===== config.mk =====
export PLATFORM = ihp-sg13g2
export DESIGN_NAME = aes_key_sched_ctrl
export DESIGN_NICKNAME = d
export VERILOG_FILES = /design/src/rtl/aes_key_sched_ctrl.sv
export SDC_FILE = /design/constraint.sdc
export NUM_CORES = 1
export LEC_CHECK = 0
export ABC_AREA = 0
export BUFFER_PORTS_ARGS = -buffer_cell sg13g2_buf_2
export CAP_MARGIN = 20
export CORE_MARGIN = 20
export CORE_UTILIZATION = 51
export CTS_BUF_LIST = sg13g2_buf_8
export CTS_CLUSTER_DIAMETER = 60
export CTS_CLUSTER_SIZE = 5
export DETAILED_ROUTE_END_ITERATION = 7
export GPL_TIMING_DRIVEN = 0
export PLACE_DENSITY = 0.85
export SYNTH_ARGS = -nofsm -noshare
export SYNTH_HDL_FRONTEND = slang
export SYNTH_SLANG_ARGS = --single-unit

===== constraint.sdc =====
create_clock -name clk -period 1.33 [get_ports clk]
set_input_delay 0 -clock clk [delete_from_list [all_inputs] [get_ports clk]]
set_output_delay 0 -clock clk [all_outputs]
set_load 0.03 [all_outputs]

===== src/rtl/aes_key_sched_ctrl.sv =====
// AES key-expansion sequencer.
// Walks the round index and fetches SubWord results from the shared S-box over a
// req/ack handshake. It drives the combinational aes_key_xor block and streams round
// keys to the cipher core over valid/ready. Supports AES-128 (mode 00) and AES-256 (mode 10).
// Optional feature macro: AES_KEY_SCHED_CACHE_EN adds a 15-entry round-key store and a
// replay_i input that re-streams the stored keys without touching the S-box or XOR block.

module aes_key_sched_ctrl #(
  parameter int BOX_TIMEOUT = 64
) (
  input  logic         clk,
  input  logic         rst_n,
  input  logic         start_i,
  input  logic [1:0]   mode_i,
  input  logic [255:0] key_i,
`ifdef AES_KEY_SCHED_CACHE_EN
  input  logic         replay_i,
`endif
  output logic         busy_o,
  output logic         done_o,
  output logic         err_o,
  output logic         box_req_o,
  output logic         box_rot_o,
  output logic [31:0]  box_word_o,
  input  logic         box_ack_i,
  input  logic [31:0]  box_word_i,
  output logic [3:0]   xor_rd_o,
  output logic [1:0]   xor_mode_o,
  output logic [31:0]  xor_word_o,
  output logic [127:0] xor_old_key_o,
  input  logic [127:0] xor_new_key_i,
  output logic         rk_valid_o,
  input  logic         rk_ready_i,
  output logic [3:0]   rk_idx_o,
  output logic [127:0] rk_o
);

  localparam int CNT_W = $clog2(BOX_TIMEOUT + 1);
  localparam logic [CNT_W-1:0] CNT_LAST = CNT_W'(BOX_TIMEOUT - 1);

  typedef enum logic [2:0] {
    S_IDLE,
    S_LOAD,
    S_EMIT,
    S_BOXREQ,
    S_XOR,
    S_DONE,
    S_ERR
  } state_e;

  state_e         state_q, state_d;
  logic [1:0]     mode_q, mode_d;
  logic [255:0]   key_q, key_d;
  logic [3:0]     idx_q, idx_d;
  // rkCur holds rk[idx] (the key being emitted), rkPrev holds rk[idx-1].
  // Right after LOAD rkPrev parks key[127:0] so AES-256 can emit it as rk1.
  logic [127:0]   rkCur_q, rkCur_d;
  logic [127:0]   rkPrev_q, rkPrev_d;
  logic [3:0]     xorRd_q, xorRd_d;
  logic [31:0]    xorWord_q, xorWord_d;
  logic [127:0]   xorOld_q, xorOld_d;
  logic [CNT_W-1:0] boxCnt_q, boxCnt_d;

  logic           is256;
  logic [3:0]     lastIdx;
  logic           modeOk;

`ifdef AES_KEY_SCHED_CACHE_EN
  logic [127:0]   store_q [15];
  logic           storeWe;
  logic           cacheValid_q, cacheValid_d;
  logic           replay_q, replay_d;
`endif

  assign is256   = mode_q[1];
  assign lastIdx = is256 ? 4'd14 : 4'd10;
  assign modeOk  = (mode_i == 2'b00) || (mode_i == 2'b10);

  assign xor_rd_o      = xorRd_q;
  assign xor_mode_o    = mode_q;
  assign xor_word_o    = xorWord_q;
  assign xor_old_key_o = xorOld_q;
  assign rk_idx_o      = idx_q;

`ifdef AES_KEY_SCHED_CACHE_EN
  assign rk_o = replay_q ? store_q[idx_q] : rkCur_q;
`else
  assign rk_o = rkCur_q;
`endif

  // FSM state register; reset drops any run in progress immediately.
  always_ff @(posedge clk or negedge rst_n) begin
    if (!rst_n) begin
      state_q <= S_IDLE;
    end else begin
      state_q <= state_d;
    end
  end

  // Datapath registers: captured mode/key, round-key history and the held XOR inputs.
  always_ff @(posedge clk or negedge rst_n) begin
    if (!rst_n) begin
      mode_q    <= 2'b00;
      key_q     <= '0;
      idx_q     <= '0;
      rkCur_q   <= '0;
      rkPrev_q  <= '0;
      xorRd_q   <= '0;
      xorWord_q <= '0;
      xorOld_q  <= '0;
      boxCnt_q  <= '0;
    end else begin
      mode_q    <= mode_d;
      key_q     <= key_d;
      idx_q     <= idx_d;
      rkCur_q   <= rkCur_d;
      rkPrev_q  <= rkPrev_d;
      xorRd_q   <= xorRd_d;
      xorWord_q <= xorWord_d;
      xorOld_q  <= xorOld_d;
      boxCnt_q  <= boxCnt_d;
    end
  end

`ifdef AES_KEY_SCHED_CACHE_EN
  // Cache bookkeeping: validity of the stored stream and whether EMIT is replaying it.
  always_ff @(posedge clk or negedge rst_n) begin
    if (!rst_n) begin
      cacheValid_q <= 1'b0;
      replay_q     <= 1'b0;
    end else begin
      cacheValid_q <= cacheValid_d;
      replay_q     <= replay_d;
    end
  end

  // Round-key store, written with each freshly generated key as the consumer accepts it.
  always_ff @(posedge clk) begin
    if (storeWe) begin
      store_q[idx_q] <= rkCur_q;
    end
  end
`endif

  // Next-state and Moore outputs; every register holds unless a state updates it.
  always_comb begin
    state_d    = state_q;
    mode_d     = mode_q;
    key_d      = key_q;
    idx_d      = idx_q;
    rkCur_d    = rkCur_q;
    rkPrev_d   = rkPrev_q;
    xorRd_d    = xorRd_q;
    xorWord_d  = xorWord_q;
    xorOld_d   = xorOld_q;
    boxCnt_d   = boxCnt_q;
    busy_o     = 1'b0;
    done_o     = 1'b0;
    err_o      = 1'b0;
    box_req_o  = 1'b0;
    box_rot_o  = 1'b0;
    box_word_o = '0;
    rk_valid_o = 1'b0;
`ifdef AES_KEY_SCHED_CACHE_EN
    storeWe      = 1'b0;
    cacheValid_d = cacheValid_q;
    replay_d     = replay_q;
`endif

    case (state_q)
      S_IDLE: begin
        if (start_i) begin
`ifdef AES_KEY_SCHED_CACHE_EN
          cacheValid_d = 1'b0;
`endif
          if (modeOk) begin
            mode_d  = mode_i;
            key_d   = key_i;
            state_d = S_LOAD;
          end else begin
            state_d = S_ERR;
          end
        end
`ifdef AES_KEY_SCHED_CACHE_EN
        else if (replay_i) begin
          if (cacheValid_q) begin
            replay_d = 1'b1;
            idx_d    = 4'd0;
            state_d  = S_EMIT;
          end else begin
            state_d = S_ERR;
          end
        end
`endif
      end

      S_LOAD: begin
        busy_o   = 1'b1;
        rkCur_d  = key_q[255:128];
        rkPrev_d = key_q[127:0];
        idx_d    = 4'd0;
        state_d  = S_EMIT;
      end

      S_EMIT: begin
        busy_o     = 1'b1;
        rk_valid_o = 1'b1;
        if (rk_ready_i) begin
`ifdef AES_KEY_SCHED_CACHE_EN
          storeWe = !replay_q;
`endif
          if (idx_q == lastIdx) begin
            state_d = S_DONE;
          end
`ifdef AES_KEY_SCHED_CACHE_EN
          else if (replay_q) begin
            idx_d = idx_q + 4'd1;
          end
`endif
          else if (is256 && (idx_q == 4'd0)) begin
            rkCur_d  = rkPrev_q;
            rkPrev_d = rkCur_q;
            idx_d    = 4'd1;
          end else begin
            boxCnt_d = '0;
            state_d  = S_BOXREQ;
          end
        end
      end

      S_BOXREQ: begin
        busy_o     = 1'b1;
        box_req_o  = 1'b1;
        box_word_o = rkCur_q[31:0];
        box_rot_o  = !is256 || idx_q[0];
        if (box_ack_i) begin
          xorWord_d = box_word_i;
          xorRd_d   = idx_q + 4'd1;
          xorOld_d  = is256 ? rkPrev_q : rkCur_q;
          state_d   = S_XOR;
        end else if (boxCnt_q == CNT_LAST) begin
          state_d = S_ERR;
        end else begin
          boxCnt_d = boxCnt_q + CNT_W'(1);
        end
      end

      S_XOR: begin
        busy_o   = 1'b1;
        rkPrev_d = rkCur_q;
        rkCur_d  = xor_new_key_i;
        idx_d    = xorRd_q;
        state_d  = S_EMIT;
      end

      S_DONE: begin
        busy_o  = 1'b1;
        done_o  = 1'b1;
        state_d = S_IDLE;
`ifdef AES_KEY_SCHED_CACHE_EN
        cacheValid_d = 1'b1;
        replay_d     = 1'b0;
`endif
      end

      S_ERR: begin
        err_o   = 1'b1;
        state_d = S_IDLE;
`ifdef AES_KEY_SCHED_CACHE_EN
        replay_d = 1'b0;
`endif
      end

      default: begin
        state_d = S_IDLE;
      end
    endcase
  end

endmodule


===== ihp-sg13g2_excerpts/config.mk =====
# Some lines of ihp-sg13g2/config.mk
# The design's config.mk overrides what is set with ?=.
export DONT_USE_CELLS += \
sg13g2_lgcp_1 \
sg13g2_sighold \
sg13g2_slgcp_1 \
sg13g2_dfrbp_2
export IO_PLACER_V ?= Metal2
export IO_PLACER_H ?= Metal3
export CORE_MARGIN ?= 17.5
export PLACE_DENSITY ?= 0.65
export MIN_ROUTING_LAYER    ?= Metal2
export MAX_ROUTING_LAYER    ?= Metal5

===== ihp-sg13g2_excerpts/tech.lef =====
# Some lines of ihp-sg13g2/lef/sg13g2_tech.lef
LAYER Metal1
  TYPE ROUTING ;
  DIRECTION HORIZONTAL ;
  PITCH 0.42 ;
  WIDTH 0.16 ;
END Metal1
LAYER Metal2
  TYPE ROUTING ;
  DIRECTION VERTICAL ;
  PITCH 0.48 ;
  WIDTH 0.20 ;
END Metal2
LAYER Metal3
  TYPE ROUTING ;
  DIRECTION HORIZONTAL ;
  PITCH 0.42 ;
  WIDTH 0.20 ;
END Metal3
LAYER Metal4
  TYPE ROUTING ;
  DIRECTION VERTICAL ;
  PITCH 0.48 ;
  WIDTH 0.20 ;
END Metal4
LAYER Metal5
  TYPE ROUTING ;
  DIRECTION HORIZONTAL ;
  PITCH 0.42 ;
  WIDTH 0.20 ;
END Metal5
# Some lines of ihp-sg13g2/lef/sg13g2_stdcell.lef
SITE CoreSite
  CLASS CORE ;
  SIZE 0.48 BY 3.78 ;
END CoreSite

===== ihp-sg13g2_excerpts/setRC.tcl =====
# Some lines of ihp-sg13g2/setRC.tcl
# Resistance in kohm and capacitance in pF, per um of wire. Final timing uses extracted values instead.
set_layer_rc -layer Metal2 -resistance 2.53519E-03 -capacitance 1.69121E-04
set_layer_rc -layer Metal3 -resistance 1.54329E-03 -capacitance 1.82832E-04
set_layer_rc -layer Metal4 -resistance 6.31424E-04 -capacitance 1.66454E-04
set_layer_rc -layer Metal5 -resistance 6.84051E-04 -capacitance 8.57431E-05
set_wire_rc -signal -resistance 2.07259E-03 -capacitance 1.73072E-04
set_wire_rc -clock -resistance 2.48603E-03 -capacitance 1.44812E-04

===== ihp-sg13g2_excerpts/cells.lib =====
/* Parts of the Liberty data used for synthesis and timing (excerpt, values as in the source). It
   holds, for a selection of cell families, the type with the most instances after synthesis (run
   1). It also covers part of the worst setup path after layout (run 1). Delay tables are given for
   some arcs of that path, cut to the rows and columns near its slews and loads. Where several
   tables fit an arc's edges, the slowest sets its delay; tables that set no delay on this path are
   left out. Other cells, attributes and tables are omitted. */
/* ihp-sg13g2/lib/sg13g2_stdcell_typ_1p20V_25C.lib */
library (sg13g2_stdcell_typ_1p20V_25C) {
  delay_model : table_lookup;
  capacitive_load_unit (1,pf);
  leakage_power_unit : "1pW";
  time_unit : "1ns";
  voltage_unit : "1V";
  nom_temperature : 25;
  nom_voltage : 1.2;
  operating_conditions (sg13g2_stdcell_typ_1p20V_25C) {
    process : 1;
    temperature : 25;
    voltage : 1.2;
  }
  lu_table_template (TIMING_DELAY_7x7ds1) {
    variable_1 : input_net_transition;
    variable_2 : total_output_net_capacitance;
  }
  cell (sg13g2_a21oi_1) {
    area : 9.072;
    cell_leakage_power : 114.477;
    pin (Y) {
      direction : "output";
      function : "!((A1*A2)+B1)";
      max_capacitance : 0.3;
    }
    pin (A1) {
      direction : "input";
      capacitance : 0.00301392;
    }
    pin (A2) {
      direction : "input";
      capacitance : 0.00304949;
    }
    pin (B1) {
      direction : "input";
      capacitance : 0.00287829;
    }
  }
  cell (sg13g2_buf_16) {
    area : 45.36;
    pin (X) {
      direction : "output";
      function : "A";
      max_capacitance : 4.8;
      timing () {
        related_pin : "A";
        timing_sense : positive_unate;
        timing_type : combinational;
        cell_rise (TIMING_DELAY_7x7ds1) {
          index_1 ("0.0186, 0.0966, 0.174");
          index_2 ("0.001, 0.3744");
          values ( \
            "0.0559696, 0.129942", \
            "0.09361, 0.168776", \
            "0.118026, 0.195208" \
          );
        }
      }
    }
    pin (A) {
      direction : "input";
      capacitance : 0.0170499;
    }
  }
  cell (sg13g2_buf_8) {
    area : 23.5872;
    pin (X) {
      direction : "output";
      function : "A";
      max_capacitance : 2.4;
      timing () {
        related_pin : "A";
        timing_sense : positive_unate;
        timing_type : combinational;
        cell_rise (TIMING_DELAY_7x7ds1) {
          index_1 ("0.174, 0.3294");
          index_2 ("0.001, 0.1872, 0.312");
          values ( \
            "0.118276, 0.194256, 0.23788", \
            "0.153844, 0.234287, 0.277558" \
          );
        }
      }
    }
    pin (A) {
      direction : "input";
      capacitance : 0.00856578;
    }
  }
  cell (sg13g2_dfrbpq_1) {
    area : 48.9888;
    cell_leakage_power : 510.516;
    pin (Q) {
      direction : "output";
      function : "IQ";
      max_capacitance : 0.3;
    }
    pin (CLK) {
      direction : "input";
      capacitance : 0.00276968;
    }
    pin (D) {
      direction : "input";
      capacitance : 0.00141962;
    }
    pin (RESET_B) {
      direction : "input";
      capacitance : 0.00508666;
    }
    ff (IQ,IQN) {
      clear : "RESET_B'";
      clocked_on : "CLK";
      next_state : "D";
    }
  }
  cell (sg13g2_dfrbpq_2) {
    area : 50.8032;
    pin (Q) {
      direction : "output";
      function : "IQ";
      max_capacitance : 0.6;
      timing () {
        related_pin : "CLK";
        timing_sense : non_unate;
        timing_type : rising_edge;
        cell_fall (TIMING_DELAY_7x7ds1) {
          index_1 ("0.0186, 0.0966, 0.174");
          index_2 ("0.001, 0.0468");
          values ( \
            "0.166796, 0.229169", \
            "0.204373, 0.266674", \
            "0.229688, 0.291984" \
          );
        }
      }
    }
    pin (CLK) {
      direction : "input";
      capacitance : 0.00277906;
    }
    pin (D) {
      direction : "input";
      capacitance : 0.00142328;
    }
    pin (RESET_B) {
      direction : "input";
      capacitance : 0.00513072;
    }
    ff (IQ,IQN) {
      clear : "RESET_B'";
      clocked_on : "CLK";
      next_state : "D";
    }
  }
  cell (sg13g2_mux2_1) {
    area : 18.144;
    cell_leakage_power : 246.339;
    pin (X) {
      direction : "output";
      function : "(!S*A0)+(S*A1)";
      max_capacitance : 0.3;
      timing () {
        related_pin : "S";
        timing_sense : negative_unate;
        timing_type : combinational;
        when : "(A0 * !A1)";
        cell_fall (TIMING_DELAY_7x7ds1) {
          index_1 ("0.0186, 0.0966");
          index_2 ("0.001, 0.0234");
          values ( \
            "0.138607, 0.204684", \
            "0.171992, 0.237997" \
          );
        }
      }
    }
    pin (A0) {
      direction : "input";
      capacitance : 0.00278055;
    }
    pin (A1) {
      direction : "input";
      capacitance : 0.00288461;
    }
    pin (S) {
      direction : "input";
      capacitance : 0.00505031;
    }
  }
  cell (sg13g2_nand2b_2) {
    area : 14.5152;
    pin (Y) {
      direction : "output";
      function : "!(!A_N*B)";
      max_capacitance : 0.6;
      timing () {
        related_pin : "A_N";
        timing_sense : positive_unate;
        timing_type : combinational;
        cell_fall (TIMING_DELAY_7x7ds1) {
          index_1 ("0.0186, 0.0966");
          index_2 ("0.001, 0.0468");
          values ( \
            "0.0842136, 0.188233", \
            "0.122387, 0.226631" \
          );
        }
      }
    }
    pin (A_N) {
      direction : "input";
      capacitance : 0.00219968;
    }
    pin (B) {
      direction : "input";
      capacitance : 0.00561566;
    }
  }
  cell (sg13g2_o21ai_1) {
    area : 9.072;
    pin (Y) {
      direction : "output";
      function : "!((A1+A2)*B1)";
      max_capacitance : 0.3;
      timing () {
        related_pin : "A2";
        timing_sense : negative_unate;
        timing_type : combinational;
        cell_rise (TIMING_DELAY_7x7ds1) {
          index_1 ("0.0186, 0.0966");
          index_2 ("0.001, 0.0234");
          values ( \
            "0.0584838, 0.216364", \
            "0.0878974, 0.251992" \
          );
        }
      }
    }
    pin (A1) {
      direction : "input";
      capacitance : 0.00337155;
    }
    pin (A2) {
      direction : "input";
      capacitance : 0.0033406;
    }
    pin (B1) {
      direction : "input";
      capacitance : 0.00320963;
    }
  }
  cell (sg13g2_or4_1) {
    area : 14.5152;
    pin (X) {
      direction : "output";
      function : "(A+B+C+D)";
      max_capacitance : 0.3;
      timing () {
        related_pin : "D";
        timing_sense : positive_unate;
        timing_type : combinational;
        cell_fall (TIMING_DELAY_7x7ds1) {
          index_1 ("0.0186, 0.0966, 0.174");
          index_2 ("0.001, 0.0234, 0.039");
          values ( \
            "0.140717, 0.227439, 0.269335", \
            "0.166576, 0.253652, 0.295168", \
            "0.190548, 0.278023, 0.319844" \
          );
        }
      }
    }
    pin (A) {
      direction : "input";
      capacitance : 0.00258785;
    }
    pin (B) {
      direction : "input";
      capacitance : 0.00249715;
    }
    pin (C) {
      direction : "input";
      capacitance : 0.00246439;
    }
    pin (D) {
      direction : "input";
      capacitance : 0.00238229;
    }
  }
}

The excerpt's cells in the synthesized netlist (run 1)
{ "synth_cell_usage": {"columns": ["cell_type", "n", "total_area_um2"], "rows": [
  ["dfrbpq_1", 692, 33900.2],
  ["mux2_1", 676, 12265.3],
  ["a21oi_1", 277, 2512.9],
  ["buf_16", 27, 1224.7],
  ["buf_8", 18, 424.6],
  ["o21ai_1", 10, 90.7],
  ["nand2b_2", 1, 14.5],
  ["or4_1", 1, 14.5],
  ["types not in the excerpt (23)", 1241, 12831.4],
  ["total", 2943, 63279.0]
]} }

Cell delays on the worst setup path of the routed design (run 1)
Loads are pin plus wire capacitance. Wire resistance can move a delay away from a plain table lookup.
{ "layout_launch": {"path_type": "reg2reg", "launch_clock_arrival_ns": 0.4502} }
{ "layout_arcs": {"columns": ["cell_type", "arc", "edges", "wire_delay_in_ns", "input_slew_ns", "load_cap_pF", "arc_delay_ns", "t_out_ns"], "rows": [
  ["dfrbpq_2", "CLK -> Q", "rise -> fall", 0.0000, 0.0300, 0.0261, 0.2062, 0.6564],
  ["buf_8", "A -> X", "fall -> fall", 0.0005, 0.0526, 0.0431, 0.0938, 0.7506],
  ["nand2b_2", "A_N -> Y", "fall -> fall", 0.0007, 0.0315, 0.0220, 0.1382, 0.8895],
  ["or4_1", "D -> X", "fall -> fall", 0.0002, 0.0811, 0.0137, 0.2106, 1.1003],
  ["o21ai_1", "A2 -> Y", "fall -> rise", 0.0003, 0.0762, 0.0146, 0.1785, 1.2791],
  ["buf_8", "A -> X", "rise -> rise", 0.0002, 0.1757, 0.0662, 0.1449, 1.4242],
  ["buf_16", "A -> X", "rise -> rise", 0.0010, 0.0500, 0.2348, 0.1118, 1.5370],
  ["buf_16", "A -> X", "rise -> rise", 0.0138, 0.0766, 0.0545, 0.0940, 1.6448],
  ["buf_16", "A -> X", "rise -> rise", 0.0029, 0.0294, 0.0649, 0.0736, 1.7212],
  ["mux2_1", "S -> X", "rise -> fall", 0.0012, 0.0295, 0.0185, 0.1945, 1.9169]
]} }
{ "layout_capture": {"t_arrival_ns": 1.9175, "t_required_ns": 1.6447, "slack_ns": -0.2728} }

==> reports/metrics.csv, run 1 <==
metric,value,unit
status,finished with violations,
failing checks,"fanout limit, setup timing",
ys flop type,dfrbpq_1,
H-tree depth,5,
"flops & latches, synth",692,
CP arrival,1.92,ns
"top cells by area, synth","dfrbpq_1, mux2_1, and3_1",
min cycle time layout,1.60,ns
unrepaired setup endpoints after global routing,yes,
leakage power,2960,nW
Initial Util,51.7,%
largest net degree at the start of global routing,17,
WHS Endpoint,key_q[225],
worst-path fanout max,8,
Hold Crit Start,key_i[225],
CTS tree,built,
top post-synthesis cells by count,"dfrbpq_1, mux2_1, a21oi_1",
Max Cap Violations,0,
number of vias per cell,7.69,
Residual DRC,0,
Synth top area share,53.6,%
CP Class,flip-flop to flip-flop,
routed len/inst,52.8,um
Die W,392,um
antenna-violating nets left,0,
"Core Util, Final",78.4,%
Int Power,80.0,mW
PwrDens,1240,mW/mm^2
die area,0.154,mm^2
most frequent cell after synthesis,dfrbpq_1,
CTS max path bufs,4,
row count,92,
IO Port Bufs,757,
period utilisation layout,121,%
Setup crit end kind,flip-flop,
Clock Power Share,16.1,%
register-to-register setup slack,-0.27,ns
Slew HR,86.9,%
max frequency,624,MHz
first-pass GRT wire length,327000,um
DIE HEIGHT,392,um
Reg2Reg Depth,9,
Comb power frac,43.4,%
worst-skew pair later-pin latency,0.47,ns
hold depth,3,
max-fanout violation count,1,
reg2reg end,rk_o[79],
wl on Metal2,117000,um
Tap Cells,0,
# IOs,759,
"Cell Area, Synth",0.0633,mm^2
maximum vdd drop,28800,uV
Syn Nets,3366,
Metal4 WL post-DR,39200,um
largest area contributor in the netlist,dfrbpq_1,
sequential power share,40.4,%
R2R Path Start,rk_idx_o[0],
DR vias,37400,
hold slack final,0.105,ns
Metal3 Wirelength,99100,um
CTS sink cnt,692,
drt first pass iters,5,
final setup fails,597,
Sw Pwr,38.8,mW
root buffer cell,buf_8,
DP HPWL,149000,um
CP Launch Type,flip-flop,
Layout area overhead,51.5,%
Ys Warns,1,
final net count,5259,
"CTS clk-pin slew, worst paths",0.03,ns
Fillers,3647,
Worst Hold Class,input pin to flip-flop,
sequential area share after synthesis,53.6,%
synthesized instance count,2943,
vias in the first global route,33700,
Total GRT Usage,19.3,%
Final WS setup,-0.273,ns
"Hold Violations, Final",0,
"wirelength, routed",257000,um
Initial DRC Count,4439,
max-slew violations,0,
Yosys cell types,31,
CP Data Required Time,1.64,ns
Core ar.,0.122,mm^2
share of layout cells above drive strength 1,34.1,%
grt ovf,0,
worst slew pin tran,0.328,ns
Inserted Clock Buffers,192,
Sw Ratio,32.7,%
antenna violations before repair,9,
worst clock skew,0.0239,ns
"Avg Cell Area, Syn",21.5,um^2
gpl congestion,0.640,
worst max path at each step:
stage	startpoint	cells past startpoint	endpoint
CTS	xor_mode_o[1]	10	rkPrev_q[67]
floorplan	rk_idx_o[0]	9	rk_o[0]
finish	rk_idx_o[0]	9	rk_o[79]
global placement	rst_n	1	key_q[73]
detailed placement	state_q[1]	13	xor_word_o[0]
global route	rk_idx_o[0]	9	rkPrev_q[57]
layout make-up:
class                      instances  area (um^2)  share of cell area, %
multi-input combinational       1840        25700                   26.8
timing repair buffer            1715        24900                   26.0
antenna                            2         10.9                 0.0114
sequential                       692        33900                   35.4
inverter                         137          777                  0.810
clock inverter                    14         87.1                 0.0908
clock buffer                     209         4930                   5.14
buffer                           258         5560                   5.80
metal layers:
| layer | vias to the layer above | global-route usage (%) | share of wire (%) |
|---|---|---|---|
| Metal5 | - | 0.0264 | 0.52 |
| Metal4 | 138 | 5.06 | 15 |
| Metal3 | 3911 | 27.2 | 39 |
| Metal2 | 18500 | 47.5 | 46 |
| Metal1 | 14900 | - | - |
cell families (layout without fill, tap and decap cells):
logic type	count (synthesis)	after routing	synth area share, %
flip-flops	692	692	53.6
AO/OA/AOI/OAI	420	420	7.16
buffers and inverters	411	2333	7.29
XOR/XNOR	5	5	0.115
AND/OR/NAND/NOR	739	739	12.5
multiplexers	676	676	19.4
other	0	2	0
power groups by stage:
stage	sequential (mW)	clock (mW)	combinational, mW
after floorplan	48.8	0	21.0
after global placement	47.4	0	34.2
after detailed placement	46.8	0	36.6
after CTS	46.7	18.0	44.4
after global routing	48.4	19.6	53.3
final	48.1	19.1	51.6
worst max-delay path, stage by stage, from the launching register on:
cell and delay (ns):
dfrbpq_2 0.21, buf_8 0.09, nand2b_2 0.14, or4_1 0.21, o21ai_1 0.18, buf_8 0.14, buf_16 0.11, buf_16 0.09
buf_16 0.07, mux2_1 0.19
layout by cell type (no fill, tap or decap), drive strengths merged:
cell type and instances:
buf 1760, dfrbpq 692, mux2 676, dlygate4sd3 422, a21oi 277, and3 263, inv 151, nor2 142
nor2b 134, a221oi 130, or3 128, and2 37, o21ai 10, nand2b 9, nand2 7, or2 4
nor4 4, nand3b 3, a21o 3, xnor2 3, antennanp 2, xor2 2, nor3 2, nand3 2
nand4 2, or4 1, and4 1
registers in the layout (all words and copies together) (netlist names):
signal         count
state_q            3
rk_o             128
key_q            256
boxCnt_q           7
xor_old_key_o    128
xor_mode_o         2
rkPrev_q         128
xor_rd_o           4
xor_word_o        32
rk_idx_o           4
what timing repair did:
item	in CTS	in global routing
hold buffers	422	0
endpoints found under the hold margin	426	0
gates resized for setup	735	424
endpoints found under the setup margin	705	706
pin swaps	22	22
setup buffers	97	87
through the flow:
stage | instances | instance area, um^2 | setup slack [ns] | power (mW) | TNS [ns]
after global placement | 3700 | 70200 | -7.31 | 81.6 | -4852.33
after floorplan | 2943 | 63300 | -0.0307 | 69.7 | -7.15
final | 4867 | 95900 | -0.273 | 119 | -89.34
after CTS | 4792 | 91200 | -0.215 | 109 | -82.66
after global routing | 4866 | 95900 | -0.416 | 121 | -152.97
after detailed placement | 4055 | 72700 | -1.28 | 83.3 | -488.27
No activity file was read; power rests on OpenSTA's default activity.
==> inputs of run 2 (changes only) <==
--- a/config.mk
+++ b/config.mk
@@ -8,6 +8,7 @@
 export ABC_AREA = 0
 export BUFFER_PORTS_ARGS = -buffer_cell sg13g2_buf_2
 export CAP_MARGIN = 20
+export CORE_ASPECT_RATIO = 0.5
 export CORE_MARGIN = 20
 export CORE_UTILIZATION = 51
 export CTS_BUF_LIST = sg13g2_buf_8
@@ -16,6 +17,7 @@
 export DETAILED_ROUTE_END_ITERATION = 7
 export GPL_TIMING_DRIVEN = 0
 export PLACE_DENSITY = 0.85
+export SETUP_SLACK_MARGIN = 0.02
 export SYNTH_ARGS = -nofsm -noshare
 export SYNTH_HDL_FRONTEND = slang
 export SYNTH_SLANG_ARGS = --single-unit
==> reports/metrics.csv, run 2 (same netlist as run 1, synthesis figures left out) <==
metric,value,unit
status,finished with violations,
failing checks,"fanout limit, setup timing",
max-slew violations,0,
PwrDens,1290,mW/mm^2
reg2reg end,xor_old_key_o[60],
worst-skew pair later-pin latency,0.46,ns
CP Class,flip-flop to flip-flop,
Max Cap Violations,0,
hold depth,3,
antenna-violating nets left,0,
maximum vdd drop,24100,uV
Die W,538,um
hold slack final,0.105,ns
first-pass GRT wire length,354000,um
"Core Util, Final",81.2,%
die area,0.156,mm^2
CP peak stage delay,0.26,ns
Tap Cells,0,
routed len/inst,65.3,um
DP HPWL,150000,um
"wirelength, routed",321000,um
CTS max path bufs,4,
register-to-register setup slack,-0.46,ns
worst slew pin tran,0.385,ns
Reg2Reg Depth,9,
CTS tree,built,
DIE HEIGHT,289,um
crit-path cells,buf_16 > buf_2 > buf_4 > buf_8 > buf_1 > buf_1 > nor2b_1 > a21oi_1 > a21oi_2,
row count,65,
largest net degree at the start of global routing,17,
Initial DRC Count,7761,
period utilisation layout,135,%
H-tree depth,5,
IO Port Bufs,757,
"commonest non-fill, non-tap cell in the layout",buf_2,
# IOs,759,
Residual DRC,0,
DR vias,42900,
Final WS setup,-0.464,ns
gpl congestion,0.578,
final net count,5318,
WHS Endpoint,key_q[217],
worst clock skew,0.0255,ns
share of layout cells above drive strength 1,36.1,%
"Slowest-stage cell, CP",buf_1,
"CTS clk-pin slew, worst paths",0.04,ns
Setup crit end kind,flip-flop,
Core ar.,0.122,mm^2
grt ovf,0,
CP Launch Type,flip-flop,
R2R Path Start,xor_mode_o[1],
Total GRT Usage,20.5,%
CP Data Required Time,1.67,ns
max reg flops,256,
antenna violations before repair,1,
Slew HR,84.6,%
number of vias per cell,8.73,
root buffer cell,buf_8,
max frequency,557,MHz
min cycle time layout,1.79,ns
"Hold Violations, Final",0,
leakage power,2980,nW
unrepaired setup endpoints after global routing,yes,
Hold Crit Start,key_i[217],
Largest Register,key_q,
CP top delay family,buffers and inverters,
CP Buf/Inv Count,6,
drt first pass iters,5,
final setup fails,750,
Worst Hold Class,input pin to flip-flop,
critical path's most frequent cell,buf_1,
vias in the first global route,36400,
Inserted Clock Buffers,189,
Initial Util,51.7,%
Layout area overhead,56.9,%
CP arrival,2.13,ns
max-fanout violation count,1,
Critical Path Start,xor_mode_o[1],
most frequent cells in the layout,"buf_2, dfrbpq_1, mux2_1",
worst-path fanout max,8,
CTS sink cnt,692,
run 2: what timing repair did:
item                                    in CTS  in global routing
hold buffers                               421                  0
setup buffers                              130                135
hold endpoints to repair                   426                  0
endpoints found under the setup margin     759                730
pin swaps                                   16                 37
resized for setup                         1007                465
run 2: layout make-up:
class                           instances  area (um^2)
Multi-Input combinational cell       1840        26000
Antenna cell                            1         5.44
Clock inverter                          9         54.4
Fill cell                            2701        23000
Sequential cell                       692        33900
Clock buffer                          201         4740
Timing Repair Buffer                 1792        28500
Inverter                              137          777
Buffer                                243         5350
run 2: report_power, final:
group / switching (mW) / total [mW] / internal [mW]
registers: 7.72 / 49.7 / 41.9
logic: 30.2 / 58.6 / 28.3
clock network: 8.54 / 19.7 / 11.2
total: 46.5 / 128 / 81.4
run 2: metal layers:
layer	global-route usage (%)	up-vias	wire length (um)
Metal1	-	15000	-
Metal2	50.3	20500	125000
Metal3	25.1	6591	108000
Metal4	10.0	826	83400
Metal5	0.102	-	4650
run 2: how the worst max path moves through the flow:
stage	endpoint	slack, ns	cells after the start
after CTS	rk_o[109]	-0.22	11
after global placement	xor_old_key_o[41]	-7.10	1
final	xor_old_key_o[60]	-0.46	9
after detailed placement	xor_word_o[2]	-1.20	13
after global routing	rk_o[104]	-0.51	11
after floorplan	rk_o[0]	-0.03	9
run 2: worst register-to-register path, stage by stage, from the launching register on:
cell	delay (ns)
dfrbpq_2	0.25
buf_16	0.10
buf_2	0.14
buf_4	0.16
buf_8	0.12
buf_1	0.14
buf_1	0.26
nor2b_1	0.17
a21oi_1	0.22
a21oi_2	0.13
run 2: per-stage QoR:
stage / TNS (ns) / std cells / setup slack, ns / instance area, um^2 / power (mW)
after floorplan: -7.15 / 2943 / -0.0307 / 63300 / 69.7
after global placement: -4701.01 / 3700 / -7.10 / 70200 / 81.7
after detailed placement: -463.48 / 4058 / -1.20 / 72800 / 83.6
after CTS: -68.76 / 4815 / -0.221 / 94900 / 111
after global routing: -250.72 / 4914 / -0.509 / 99300 / 128
final: -229.13 / 4915 / -0.464 / 99300 / 128
